**config.mk**
```make
export PLATFORM = asap7
export DESIGN_NAME = multisim_axi_outstanding_limiter
export DESIGN_NICKNAME = d
export VERILOG_FILES = /design/src/rtl/multisim_axi_outstanding_limiter.sv
export SDC_FILE = /design/constraint.sdc
export NUM_CORES = 1
export LEC_CHECK = 0
export BUFFER_PORTS_ARGS = -buffer_cell BUFx3_ASAP7_75t_R
export CAP_MARGIN = 20
export CORE_MARGIN = 0.75
export CORE_UTILIZATION = 28
export CORNER = TC
export DETAILED_ROUTE_END_ITERATION = 12
export GPL_ROUTABILITY_DRIVEN = 1
export SLEW_MARGIN = 30
export SYNTH_ARGS = -nofsm -noshare
export SYNTH_HDL_FRONTEND = slang
export SYNTH_SLANG_ARGS = --single-unit
```
**constraint.sdc**
```tcl
# times in ps, capacitances in fF
create_clock -name clk -period 800 [get_ports clk]
set_input_delay 160 -clock clk [delete_from_list [all_inputs] [get_ports clk]]
set_output_delay 160 -clock clk [all_outputs]
set_load 1 [all_outputs]
```
**src/rtl/multisim_axi_outstanding_limiter.sv**
```systemverilog
// AXI pass-through that caps outstanding writes/reads toward the multisim
// push client, orders W behind AW, and flags timeouts and stray responses.
module multisim_axi_outstanding_limiter #(
  parameter type axi_aw_t = logic,
  parameter type axi_w_t  = logic,
  parameter type axi_b_t  = logic,
  parameter type axi_ar_t = logic,
  parameter type axi_r_t  = logic,
  parameter int unsigned MAX_WR = 4,
  parameter int unsigned MAX_RD = 4,
  parameter int unsigned TIMEOUT_CYCLES = 1024,
  parameter int unsigned CW =
    $clog2(((MAX_WR > MAX_RD) ? MAX_WR : MAX_RD) + 1)
) (
  input  logic    clk,
  input  logic    rst_n,
  input  axi_aw_t i_axi_s_aw,
  input  logic    i_axi_s_awvalid,
  output logic    o_axi_s_awready,
  input  axi_w_t  i_axi_s_w,
  input  logic    i_axi_s_wvalid,
  output logic    o_axi_s_wready,
  output axi_b_t  o_axi_s_b,
  output logic    o_axi_s_bvalid,
  input  logic    i_axi_s_bready,
  input  axi_ar_t i_axi_s_ar,
  input  logic    i_axi_s_arvalid,
  output logic    o_axi_s_arready,
  output axi_r_t  o_axi_s_r,
  output logic    o_axi_s_rvalid,
  input  logic    i_axi_s_rready,
  output axi_aw_t o_axi_m_aw,
  output logic    o_axi_m_awvalid,
  input  logic    i_axi_m_awready,
  output axi_w_t  o_axi_m_w,
  output logic    o_axi_m_wvalid,
  input  logic    i_axi_m_wready,
  input  axi_b_t  i_axi_m_b,
  input  logic    i_axi_m_bvalid,
  output logic    o_axi_m_bready,
  output axi_ar_t o_axi_m_ar,
  output logic    o_axi_m_arvalid,
  input  logic    i_axi_m_arready,
  input  axi_r_t  i_axi_m_r,
  input  logic    i_axi_m_rvalid,
  output logic    o_axi_m_rready,
  output logic [CW-1:0] o_wr_outstanding,
  output logic [CW-1:0] o_rd_outstanding,
  output logic    o_timeout,
  output logic    o_protocol_err
);

  localparam int TW =
    (TIMEOUT_CYCLES > 0) ? $clog2(TIMEOUT_CYCLES + 1) : 1;
  localparam logic [CW-1:0] WR_MAX = CW'(MAX_WR);
  localparam logic [CW-1:0] RD_MAX = CW'(MAX_RD);
  localparam logic [TW-1:0] TMO_MAX = TW'(TIMEOUT_CYCLES);
  localparam logic [CW-1:0] ONE = CW'(1);

  logic [CW-1:0] wr_cnt, wr_nxt;
  logic [CW-1:0] rd_cnt, rd_nxt;
  logic [CW-1:0] w_pend, w_pend_nxt;
  logic [TW-1:0] tmo, tmo_nxt;
  logic          tmo_err_nxt, perr_nxt;
  logic          wr_ok, rd_ok, w_ok;
  logic          aw_hs, w_hs, b_hs, ar_hs, r_hs;

  assign wr_ok = (wr_cnt < WR_MAX);
  assign rd_ok = (rd_cnt < RD_MAX);
  assign w_ok  = (w_pend != '0);

  assign o_axi_m_aw      = i_axi_s_aw;
  assign o_axi_m_awvalid = i_axi_s_awvalid & wr_ok;
  assign o_axi_s_awready = i_axi_m_awready & wr_ok;

  assign o_axi_m_w       = i_axi_s_w;
  assign o_axi_m_wvalid  = i_axi_s_wvalid & w_ok;
  assign o_axi_s_wready  = i_axi_m_wready & w_ok;

  assign o_axi_s_b       = i_axi_m_b;
  assign o_axi_s_bvalid  = i_axi_m_bvalid;
  assign o_axi_m_bready  = i_axi_s_bready;

  assign o_axi_m_ar      = i_axi_s_ar;
  assign o_axi_m_arvalid = i_axi_s_arvalid & rd_ok;
  assign o_axi_s_arready = i_axi_m_arready & rd_ok;

  assign o_axi_s_r       = i_axi_m_r;
  assign o_axi_s_rvalid  = i_axi_m_rvalid;
  assign o_axi_m_rready  = i_axi_s_rready;

  assign aw_hs = i_axi_s_awvalid & o_axi_s_awready;
  assign w_hs  = i_axi_s_wvalid & o_axi_s_wready;
  assign b_hs  = i_axi_m_bvalid & i_axi_s_bready;
  assign ar_hs = i_axi_s_arvalid & o_axi_s_arready;
  assign r_hs  = i_axi_m_rvalid & i_axi_s_rready;

  assign o_wr_outstanding = wr_cnt;
  assign o_rd_outstanding = rd_cnt;

  always_comb begin
    wr_nxt = wr_cnt;
    case ({aw_hs, b_hs})
      2'b10:   wr_nxt = wr_cnt + ONE;
      2'b01:   if (wr_cnt != '0) wr_nxt = wr_cnt - ONE;
      default: wr_nxt = wr_cnt;
    endcase

    rd_nxt = rd_cnt;
    case ({ar_hs, r_hs})
      2'b10:   rd_nxt = rd_cnt + ONE;
      2'b01:   if (rd_cnt != '0) rd_nxt = rd_cnt - ONE;
      default: rd_nxt = rd_cnt;
    endcase

    w_pend_nxt = w_pend;
    case ({aw_hs, w_hs})
      2'b10:   if (w_pend != WR_MAX) w_pend_nxt = w_pend + ONE;
      2'b01:   w_pend_nxt = w_pend - ONE;
      default: w_pend_nxt = w_pend;
    endcase

    perr_nxt = o_protocol_err
             | (b_hs & (wr_cnt == '0))
             | (r_hs & (rd_cnt == '0));

    // Idle (nothing outstanding) or any response restarts the window.
    tmo_nxt = tmo;
    if (b_hs | r_hs | ((wr_cnt == '0) & (rd_cnt == '0)))
      tmo_nxt = '0;
    else if (tmo != TMO_MAX)
      tmo_nxt = tmo + TW'(1);

    tmo_err_nxt = o_timeout
                | ((TIMEOUT_CYCLES != 0) & (tmo_nxt == TMO_MAX));
  end

  always_ff @(posedge clk or negedge rst_n) begin
    if (!rst_n) begin
      wr_cnt         <= '0;
      rd_cnt         <= '0;
      w_pend         <= '0;
      tmo            <= '0;
      o_timeout      <= 1'b0;
      o_protocol_err <= 1'b0;
    end else begin
      wr_cnt         <= wr_nxt;
      rd_cnt         <= rd_nxt;
      w_pend         <= w_pend_nxt;
      tmo            <= tmo_nxt;
      o_timeout      <= tmo_err_nxt;
      o_protocol_err <= perr_nxt;
    end
  end

endmodule

```
==> impl_metrics.py, run 1 <==
metrics = {
    "finish": {
        "diodes": 0,
        "drive_above_1_share_pct": 35.6,
        "area_growth_pct": 20.8,
        "nFillCells": 341,
        "multi_input_area_um2": 10.7,
        "seq_area_um2": 8.34,
        "num-nets-final": 206,
    },
    "sta": {
        "setup_viol": 0,
        "finalClockSkew_ps": 3.81,
        "period_share_pct": 47.9,
        "finalSetupTns_ps": 0,
        "fmax_mhz": 2610,
        "min_period_ps": 383,
        "rsz0062_at_grt": "false",
        "drv_slew": 0,
        "worst_pin_slew_ps": 82.9,
        "max_slew_margin_pct": 74.1,
        "hold_viol": 0,
        "whs_ps": 61.3,
    },
    "clocking": {
        "cts_buffers": 3,
        "cts_tree": "done",
        "ctsHoldBuffers": 0,
        "cts.sinks": 22,
        "cts_setup_buffers": 0,
        "cts_buffer_depth": 2,
        "cts_max_level": 1,
        "clock_latency_ps": 48,
        "clk_pin_slew_ps": 38,
        "cts_resized": 0,
        "cts_root_buffer": "BUFx2",
    },
    "global_routing": {
        "grt_pass1_wl_um": 579,
        "grt.total_usage_pct": 4.38,
        "grt_max_degree": 23,
        "grt_pass1_vias": 1322,
        "overflow": 0,
    },
    "pwr": {
        "powerDensity_nw_per_um2": 4950,
        "ir_drop_mv": 0.979,
        "leakagePower_nw": 17.0,
    },
    "synth": {
        "synthesis.area_um2": 21.0,
        "synth_cell_type_count": 31,
        "netlist.area_leader.share_pct": 39.7,
        "yosys_warnings": 1,
        "avgSynthCellArea_um2": 0.140,
        "synth_area_leader_cell": "DFFASRHQNx1",
        "ys_seq_area_share_pct": 39.7,
        "synth.area.top_cells": "DFFASRHQNx1 40%, AND3x1 6.7%, AND2x2 4.6%",
        "ys_seq_elements": 22,
        "synth_cells": 150,
    },
    "worst_setup_path": {
        "cp-end-kind": "output port",
        "r2r_cells": 5,
        "timing.rr.end": "o_timeout",
        "critPathMaxStageDelay_ps": 92,
        "critPathBufInv": 1,
        "path_max_fanout": 6,
        "crit_type": "reg2out",
        "worstPathRequired_ps": 640,
        "cp_top_family": "flip-flops",
        "r2r_slack_ps": 476,
        "path_cells": "NAND3x1 > AND2x2 > BUFx3",
        "rr_startpoint": "tmo[2]",
        "arrival_ps": 223,
        "cp-start-kind": "flop",
        "cp_slowest_cell": "DFFASRHQNx1",
    },
    "min_path": {
        "hp-class": "reg2reg",
        "min-delay-start": "o_timeout",
        "min_path_cells": 2,
        "min_delay_worst_endpoint": "o_timeout",
    },
    "detailed_routing": {
        "vias_per_cell": 5.72,
        "wl_per_cell_um": 1.38,
        "vias": 1430,
        "totalWireLength_um": 345,
        "first_pass_iters": 2,
        "dr.first_iter.drc_count": 17,
        "drc": 0,
        "ant_nets": 0,
    },
    "floorplanning": {
        "start_util_pct": 29.0,
        "die_h_um": 10.2,
        "die-width_um": 10.2,
        "io_pins": 40,
        "coreArea_um2": 72.3,
        "design.die.area_um2": 103,
        "rows": 31,
    },
    "placed_design": {
        "numPortBuffers": 29,
        "gp_congestion": 0.500,
        "dp_hpwl_um": 263,
    },
    "outcome": {
        "status": "completed",
    },
    "run": {
        "maxCapViolCount": 0,
    },
}
==> cell usage in the layout, fill, tap and decap left out, drive strengths merged <==
cell / synthesis / final
AND5: 1 / 1
NAND3: 2 / 2
TIEHI: 1 / 22
AO31: 2 / 2
INV: 14 / 14
BUF: 16 / 33
AND3: 16 / 16
NAND2: 6 / 6
OR2: 3 / 3
OR5: 2 / 2
AO22: 1 / 1
OR4: 1 / 1
AOI21: 3 / 3
AO21: 5 / 5
AND4: 2 / 2
AOI211: 2 / 2
DFFASRHQN: 22 / 22
AO32: 1 / 1
AO221: 2 / 2
OR3: 5 / 5
OA22: 2 / 2
OA21: 6 / 6
XNOR2: 6 / 6
XOR2: 3 / 3
OAI21: 6 / 6
NOR3: 2 / 2
AND2: 11 / 11
NOR2: 7 / 7
==> worst max path at each step <==
stage	from	end	slack, ps	cells past startpoint
6_report	w_pend[0]	o_axi_s_wready	417	3
5_1_grt	w_pend[0]	o_axi_s_wready	406	3
4_1_cts	w_pend[0]	o_axi_s_wready	414	3
3_5_place_dp	i_axi_m_awready	o_axi_s_awready	427	3
3_3_place_gp	i_axi_m_awready	o_axi_s_awready	428	3
2_1_floorplan	i_axi_s_wvalid	o_axi_m_wvalid	463	1
==> per-stage QoR <==
step	std cells	utilization [%]	setup slack (ps)	power (W)	instance area [um2]
after floorplan	171	-	463	0.0000955	21.9
after global placement	246	34.5	428	0.000109	25.0
after detailed placement	246	34.5	427	0.000109	25.0
after CTS	250	35.1	414	0.000127	25.4
after global routing	250	35.1	406	0.000131	25.4
final	250	35.1	417	0.000126	25.4
==> logic make-up (layout without fill, tap and decap cells) <==
group / count (synthesis) / after routing / share of synthesized area (%)
other cells: 1 / 22 / 0.208
flops: 22 / 22 / 39.7
buf+inv: 30 / 47 / 9.03
compound gates: 30 / 30 / 17.9
xor+xnor: 9 / 9 / 6.88
simple gates: 58 / 58 / 26.2
==> worst register-to-register path, stage by stage, from the launching register on <==
cell,delay [ps]
DFFASRHQNx1,85
OR5x1,75
OR5x1,82
NOR3x1,22
OA22x2,26
AO31x2,20
==> power by group <==
| group | switching (W) | leakage [nW] | internal [W] | total, W |
|---|---|---|---|---|
| combinational | 0.0000245 | 13.1 | 0.0000343 | 0.0000588 |
| clock | 0.00000994 | 0.443 | 0.00000807 | 0.0000180 |
| sequential | 0.0000125 | 3.48 | 0.0000363 | 0.0000488 |
| total | 0.0000470 | 17.0 | 0.0000786 | 0.000126 |
==> layout make-up <==
cell class	instances	share of cell area (%)
Clock buffer	4	1.55
Sequential cell	22	32.9
Tap cell	62	7.13
Tie cell	22	3.80
Multi-Input combinational cell	97	42.2
Inverter	14	2.42
Timing Repair Buffer	29	10.0
==> Yosys cell counts <==
master	n
INVx1	14
AO22x1	1
AO221x2	1
TIEHIx1	1
DFFASRHQNx1	22
OR3x1	5
AO221x1	1
AOI211x1	2
BUFx6f	1
XNOR2x2	6
OR4x1	1
AND2x2	11
OR5x1	2
XOR2x2	3
AO21x1	5
NOR3x1	2
OR2x2	3
NOR2x1	7
AOI21x1	3
NAND2x1	6
AND4x1	2
OA21x2	6
AO31x2	2
BUFx2	12
OAI21x1	6
BUFx3	3
OA22x2	2
AND3x1	16
AO32x1	1
NAND3x1	2
AND5x1	1
==> sequential cells by signal, indices dropped and copies added (netlist names) <==
| name | cells |
|---|---|
| o_timeout | 1 |
| o_protocol_err | 1 |
| w_pend | 3 |
| o_rd_outstanding | 3 |
| o_wr_outstanding | 3 |
| tmo | 11 |
==> layer usage <==
layer | wire length [um] | track usage [%]
M4 | 21 | 1.13
M3 | 160 | 7.78
M6 | 0 | 0.0652
M7 | 0 | 0
M5 | 15 | 1.89
M2 | 147 | 10.7
(Power assumes the default switching activity.)
==> run 2: changes to the inputs <==
==> constraint.sdc (replaced) <==
# times in ps, capacitances in fF
create_clock -name clk -period 390 [get_ports clk]
set_input_delay 78 -clock clk [delete_from_list [all_inputs] [get_ports clk]]
set_output_delay 78 -clock clk [all_outputs]
set_load 1 [all_outputs]
==> run 2 against run 1 <==
- register-to-register slack worse by 410 ps
- design area down 0.40%
- clock power is 72% higher
- largest power group unchanged
- clock skew rose by 0.66 ps
- global-route usage is essentially flat
- first-iteration DRC count is 53% higher
- die area stayed put
- setup slack worse by 350 ps
- routed wire length up 0.29%
- utilization fell by 0.14 points
==> impl_metrics.py, run 2 (synthesis gave the netlist of run 1 again) <==
metrics = {
    "outcome": {
        "status": "completed",
    },
    "clocking": {
        "cts_buffers": 3,
        "cts_buffer_depth": 2,
        "cts_max_level": 1,
        "cts_root_buffer": "BUFx2",
        "cts_tree": "done",
        "clk_pin_slew_ps": 40,
        "clock_latency_ps": 49,
        "cts_resized": 0,
        "cts.sinks": 22,
        "cts_setup_buffers": 0,
        "ctsHoldBuffers": 0,
    },
    "sta": {
        "whs_ps": 24.9,
        "finalSetupTns_ps": 0,
        "finalClockSkew_ps": 4.47,
        "setup_viol": 0,
        "hold_viol": 0,
        "drv_slew": 0,
        "min_period_ps": 326,
        "rsz0062_at_grt": "false",
        "max_slew_margin_pct": 74.9,
        "period_share_pct": 83.5,
        "worst_pin_slew_ps": 80.4,
        "fmax_mhz": 3070,
    },
    "detailed_routing": {
        "vias_per_cell": 5.74,
        "drc": 0,
        "first_pass_iters": 4,
        "totalWireLength_um": 346,
        "ant_nets": 0,
        "wl_per_cell_um": 1.38,
        "vias": 1436,
        "dr.first_iter.drc_count": 26,
    },
    "min_path": {
        "hp-class": "in2async",
    },
    "worst_setup_path": {
        "cp-end-kind": "flop",
        "worstPathRequired_ps": 425,
        "path_cells": "OR5x1 > OR5x1 > NOR3x1 > OA22x2 > AO31x2",
        "arrival_ps": 360,
        "path_common_cell": "OR5x1",
        "cp_slowest_cell": "DFFASRHQNx1",
        "cp-start-kind": "flop",
        "crit_type": "reg2reg",
        "startpoint": "tmo[0]",
        "critPathMaxStageDelay_ps": 85,
        "rr_startpoint": "tmo[0]",
        "path_max_fanout": 8,
        "r2r_cells": 5,
    },
    "pwr": {
        "power_frac_clock_pct": 12.3,
        "switching_share_pct": 38.8,
        "p_seq_share_pct": 39.6,
        "switching_power_w": 0.0000975,
        "powerDensity_nw_per_um2": 9950,
        "p_int_w": 0.000154,
        "ir_drop_mv": 2.11,
        "pwr-share-comb_pct": 48.1,
        "leakagePower_nw": 16.8,
    },
    "finish": {
        "nFillCells": 353,
        "num-nets-final": 206,
        "layout_commonest_cell": "BUFx3",
        "diodes": 0,
        "area_growth_pct": 20.4,
        "largest_reg_flops": 11,
        "top_register": "tmo",
        "finalNonFillerCells": 250,
        "final_cell_mix": "29 x BUFx3, 22 x DFFASRHQNx1, 22 x TIEHIx1",
        "drive_above_1_share_pct": 35.6,
    },
    "placed_design": {
        "dp_hpwl_um": 265,
        "gp_congestion": 0.529,
        "dp.cells": 246,
        "numPortBuffers": 29,
    },
    "floorplanning": {
        "die-width_um": 10.2,
        "io_pins": 40,
        "rows": 31,
        "start_util_pct": 29.0,
        "die_h_um": 10.2,
        "design.die.area_um2": 103,
        "coreArea_um2": 72.3,
    },
    "global_routing": {
        "overflow": 0,
        "grt_pass1_vias": 1328,
        "grt_max_degree": 23,
        "grt.total_usage_pct": 4.39,
        "grt_pass1_wl_um": 579,
    },
    "run": {
        "maxCapViolCount": 0,
    },
}
run 2: metal layers:
layer  up-vias  routed length, um  track usage (%)
M7           -                  0                0
M6           0                  0           0.0652
M5           2                 14             1.47
M4          16                 24             1.86
M3          64                157             8.18
M2         799                149             10.0
M1         555                  -                -
run 2: worst max-delay path, delay by kind of cell (launching register included):
kind / cells / cell delay [ps]
AO/OA/AOI/OAI: 2 / 47
flip-flops: 1 / 85
AND/OR/NAND/NOR: 3 / 178
run 2: final cells by class:
cell class	instances	area [um2]	area share, %
Multi-Input combinational cell	97	10.7	42.4
Clock buffer	3	0.219	0.866
Timing Repair Buffer	29	2.54	10.0
Tie cell	22	0.962	3.81
Inverter	14	0.612	2.42
Clock inverter	1	0.0729	0.289
Sequential cell	22	8.34	33.0
Tap cell	62	1.81	7.16
run 2: worst paths after layout:
kind                                  endpoint  slack (ps)
max in group asynchronous  o_wr_outstanding[0]         343
max reg2reg                          o_timeout          64
min                                    tmo[10]          25
min reg2reg                          o_timeout          60
max                                  o_timeout          64
min in group clk                     o_timeout          60
run 2: through the flow:
stage	total power [W]	setup WS [ps]	cell area (um2)	util (%)
2_1_floorplan	0.000196	91.8	21.9	-
3_3_place_gp	0.000223	76.5	25.0	34.5
3_5_place_dp	0.000223	72.4	25.0	34.5
4_1_cts	0.000254	63.4	25.3	34.9
5_1_grt	0.000264	57.3	25.3	34.9
6_report	0.000251	64.4	25.3	34.9
run 2: power groups by stage:
stage,combinational [W],clock [W],sequential [W]
6_report,0.000121,0.0000309,0.0000995
5_1_grt,0.000128,0.0000344,0.000102
4_1_cts,0.000122,0.0000320,0.0000998
3_5_place_dp,0.000122,0,0.000102
3_3_place_gp,0.000122,0,0.000102
2_1_floorplan,0.000102,0,0.0000936
==> run 3: changes to the inputs <==
==> constraint.sdc (replaced) <==
# times in ps, capacitances in fF
create_clock -name clk -period 310 [get_ports clk]
set_input_delay 62 -clock clk [delete_from_list [all_inputs] [get_ports clk]]
set_output_delay 62 -clock clk [all_outputs]
set_load 1 [all_outputs]
==> run 3 against run 2 <==
- maximum frequency increased by 14%
- non-clock buffer count grew 9
- setup slack got worse by 41 ps
- sequential power rose by 14%
- die area did not move
==> impl_metrics.py, run 3 (synthesis gave the netlist of run 1 again) <==
metrics = {
    "outcome": {
        "status": "completed",
    },
    "detailed_routing": {
        "first_pass_iters": 2,
        "vias_per_cell": 5.64,
        "ant_nets": 0,
        "wl_per_cell_um": 1.40,
        "routed-wl-m4_um": 28,
        "dr.first_iter.drc_count": 18,
        "wl_m3_um": 165,
        "drc": 0,
        "totalWireLength_um": 363,
        "vias": 1460,
        "drt-m2-wl_um": 154,
    },
    "worst_setup_path": {
        "worstPathRequired_ps": 345,
        "r2r_slack_ps": 24,
        "r2r_cells": 6,
        "cp-start-kind": "flop",
        "path_max_fanout": 5,
        "rr_startpoint": "tmo[4]",
        "timing.rr.end": "o_timeout",
        "arrival_ps": 322,
        "crit_type": "reg2reg",
        "cp-end-kind": "flop",
    },
    "floorplanning": {
        "io_pins": 40,
        "design.die.area_um2": 103,
        "die_h_um": 10.2,
        "die-width_um": 10.2,
        "start_util_pct": 29.0,
        "coreArea_um2": 72.3,
        "rows": 31,
    },
    "sta": {
        "finalSetupTns_ps": 0,
        "worst_slack_ps": 23.8,
        "whs_ps": 7.50,
        "period_share_pct": 92.3,
        "finalClockSkew_ps": 4.17,
        "min_period_ps": 286,
        "worst_pin_slew_ps": 77.3,
        "rsz0062_at_grt": "false",
        "hold_viol": 0,
        "max_slew_margin_pct": 75.9,
        "setup_viol": 0,
        "fmax_mhz": 3490,
        "drv_slew": 0,
    },
    "pwr": {
        "ir_drop_mv": 2.91,
        "p_total_w": 0.000333,
        "leakagePower_nw": 18.2,
        "powerDensity_nw_per_um2": 12800,
    },
    "finish": {
        "finalCoreUtilization_pct": 36.0,
        "largest_reg_flops": 11,
        "num-nets-final": 215,
        "drive_above_1_share_pct": 38.6,
        "layout_commonest_cell": "BUFx3",
        "final_cell_mix": "38 x BUFx3, 22 x DFFASRHQNx1, 22 x TIEHIx1",
        "area_growth_pct": 24.1,
        "diodes": 0,
        "top_register": "tmo",
    },
    "placed_design": {
        "gp_congestion": 0.531,
        "dp_hpwl_um": 288,
        "detailedPlace.worstSlack_ps": 31.2,
        "numPortBuffers": 29,
    },
    "clocking": {
        "ctsHoldBuffers": 0,
        "cts_resized": 0,
        "clock_latency_ps": 49,
        "cts_buffer_depth": 2,
        "cts_buffers": 3,
        "cts_tree": "done",
        "cts.sinks": 22,
        "cts_max_level": 1,
        "cts_setup_buffers": 0,
        "clk_pin_slew_ps": 41,
        "cts_root_buffer": "BUFx2",
    },
    "global_routing": {
        "grt.total_usage_pct": 4.60,
        "grt_pass1_vias": 1373,
        "grt_pass1_wl_um": 609,
        "overflow": 0,
        "grt_max_degree": 23,
    },
    "run": {
        "maxCapViolCount": 0,
    },
    "min_path": {
        "hp-class": "in2async",
    },
}
## run 3: changes by cell type in the layout (fill, tap and decap cells not counted), sizes merged
cell  before  now
BUF       32   41
## run 3: cell type report
type	count	area, um2
multi-input cells	97	10.7
tie cells	22	0.962
inverters	14	0.612
well taps	62	1.81
clock buffers	3	0.219
flip-flops and latches	22	8.34
fillers	364	46.3
clock inverters	1	0.0729
repair buffers	38	3.32
## run 3: worst max-delay path by stage
stage	start	end	slack [ps]	cells after the start
floorplan	tmo[0]	o_timeout	12	7
global placement	tmo[0]	o_timeout	35	6
detailed placement	tmo[4]	o_timeout	31	6
CTS	tmo[4]	o_timeout	24	6
global route	tmo[4]	o_timeout	15	6
finish	tmo[4]	o_timeout	24	6
## run 3: stage by stage
stage	instances	area, um2
5_1_grt	259	26.0
3_3_place_gp	255	25.7
6_report	259	26.0
2_1_floorplan	171	21.9
3_5_place_dp	255	25.7
4_1_cts	259	26.0
## run 3: worst max-delay path, cell delays in order (launching register included)
cell and delay [ps]:
DFFASRHQNx1 74, OR5x1 48, BUFx3 27, OR3x1 41
XNOR2x2 37, AO31x2 23, AO31x2 21
## run 3: metal layers
layer	track usage, %	up-vias
M7	0	-
M6	0.0652	0
M5	1.47	2
M4	1.86	21
M3	8.59	70
M2	10.6	794
M1	-	573
## run 3: power breakdown
group          internal, W  leakage [nW]  switching, W   total, W
clock network    0.0000114         0.281     0.0000277  0.0000391
registers        0.0000934          3.48     0.0000196   0.000113
logic             0.000101          14.4     0.0000795   0.000180
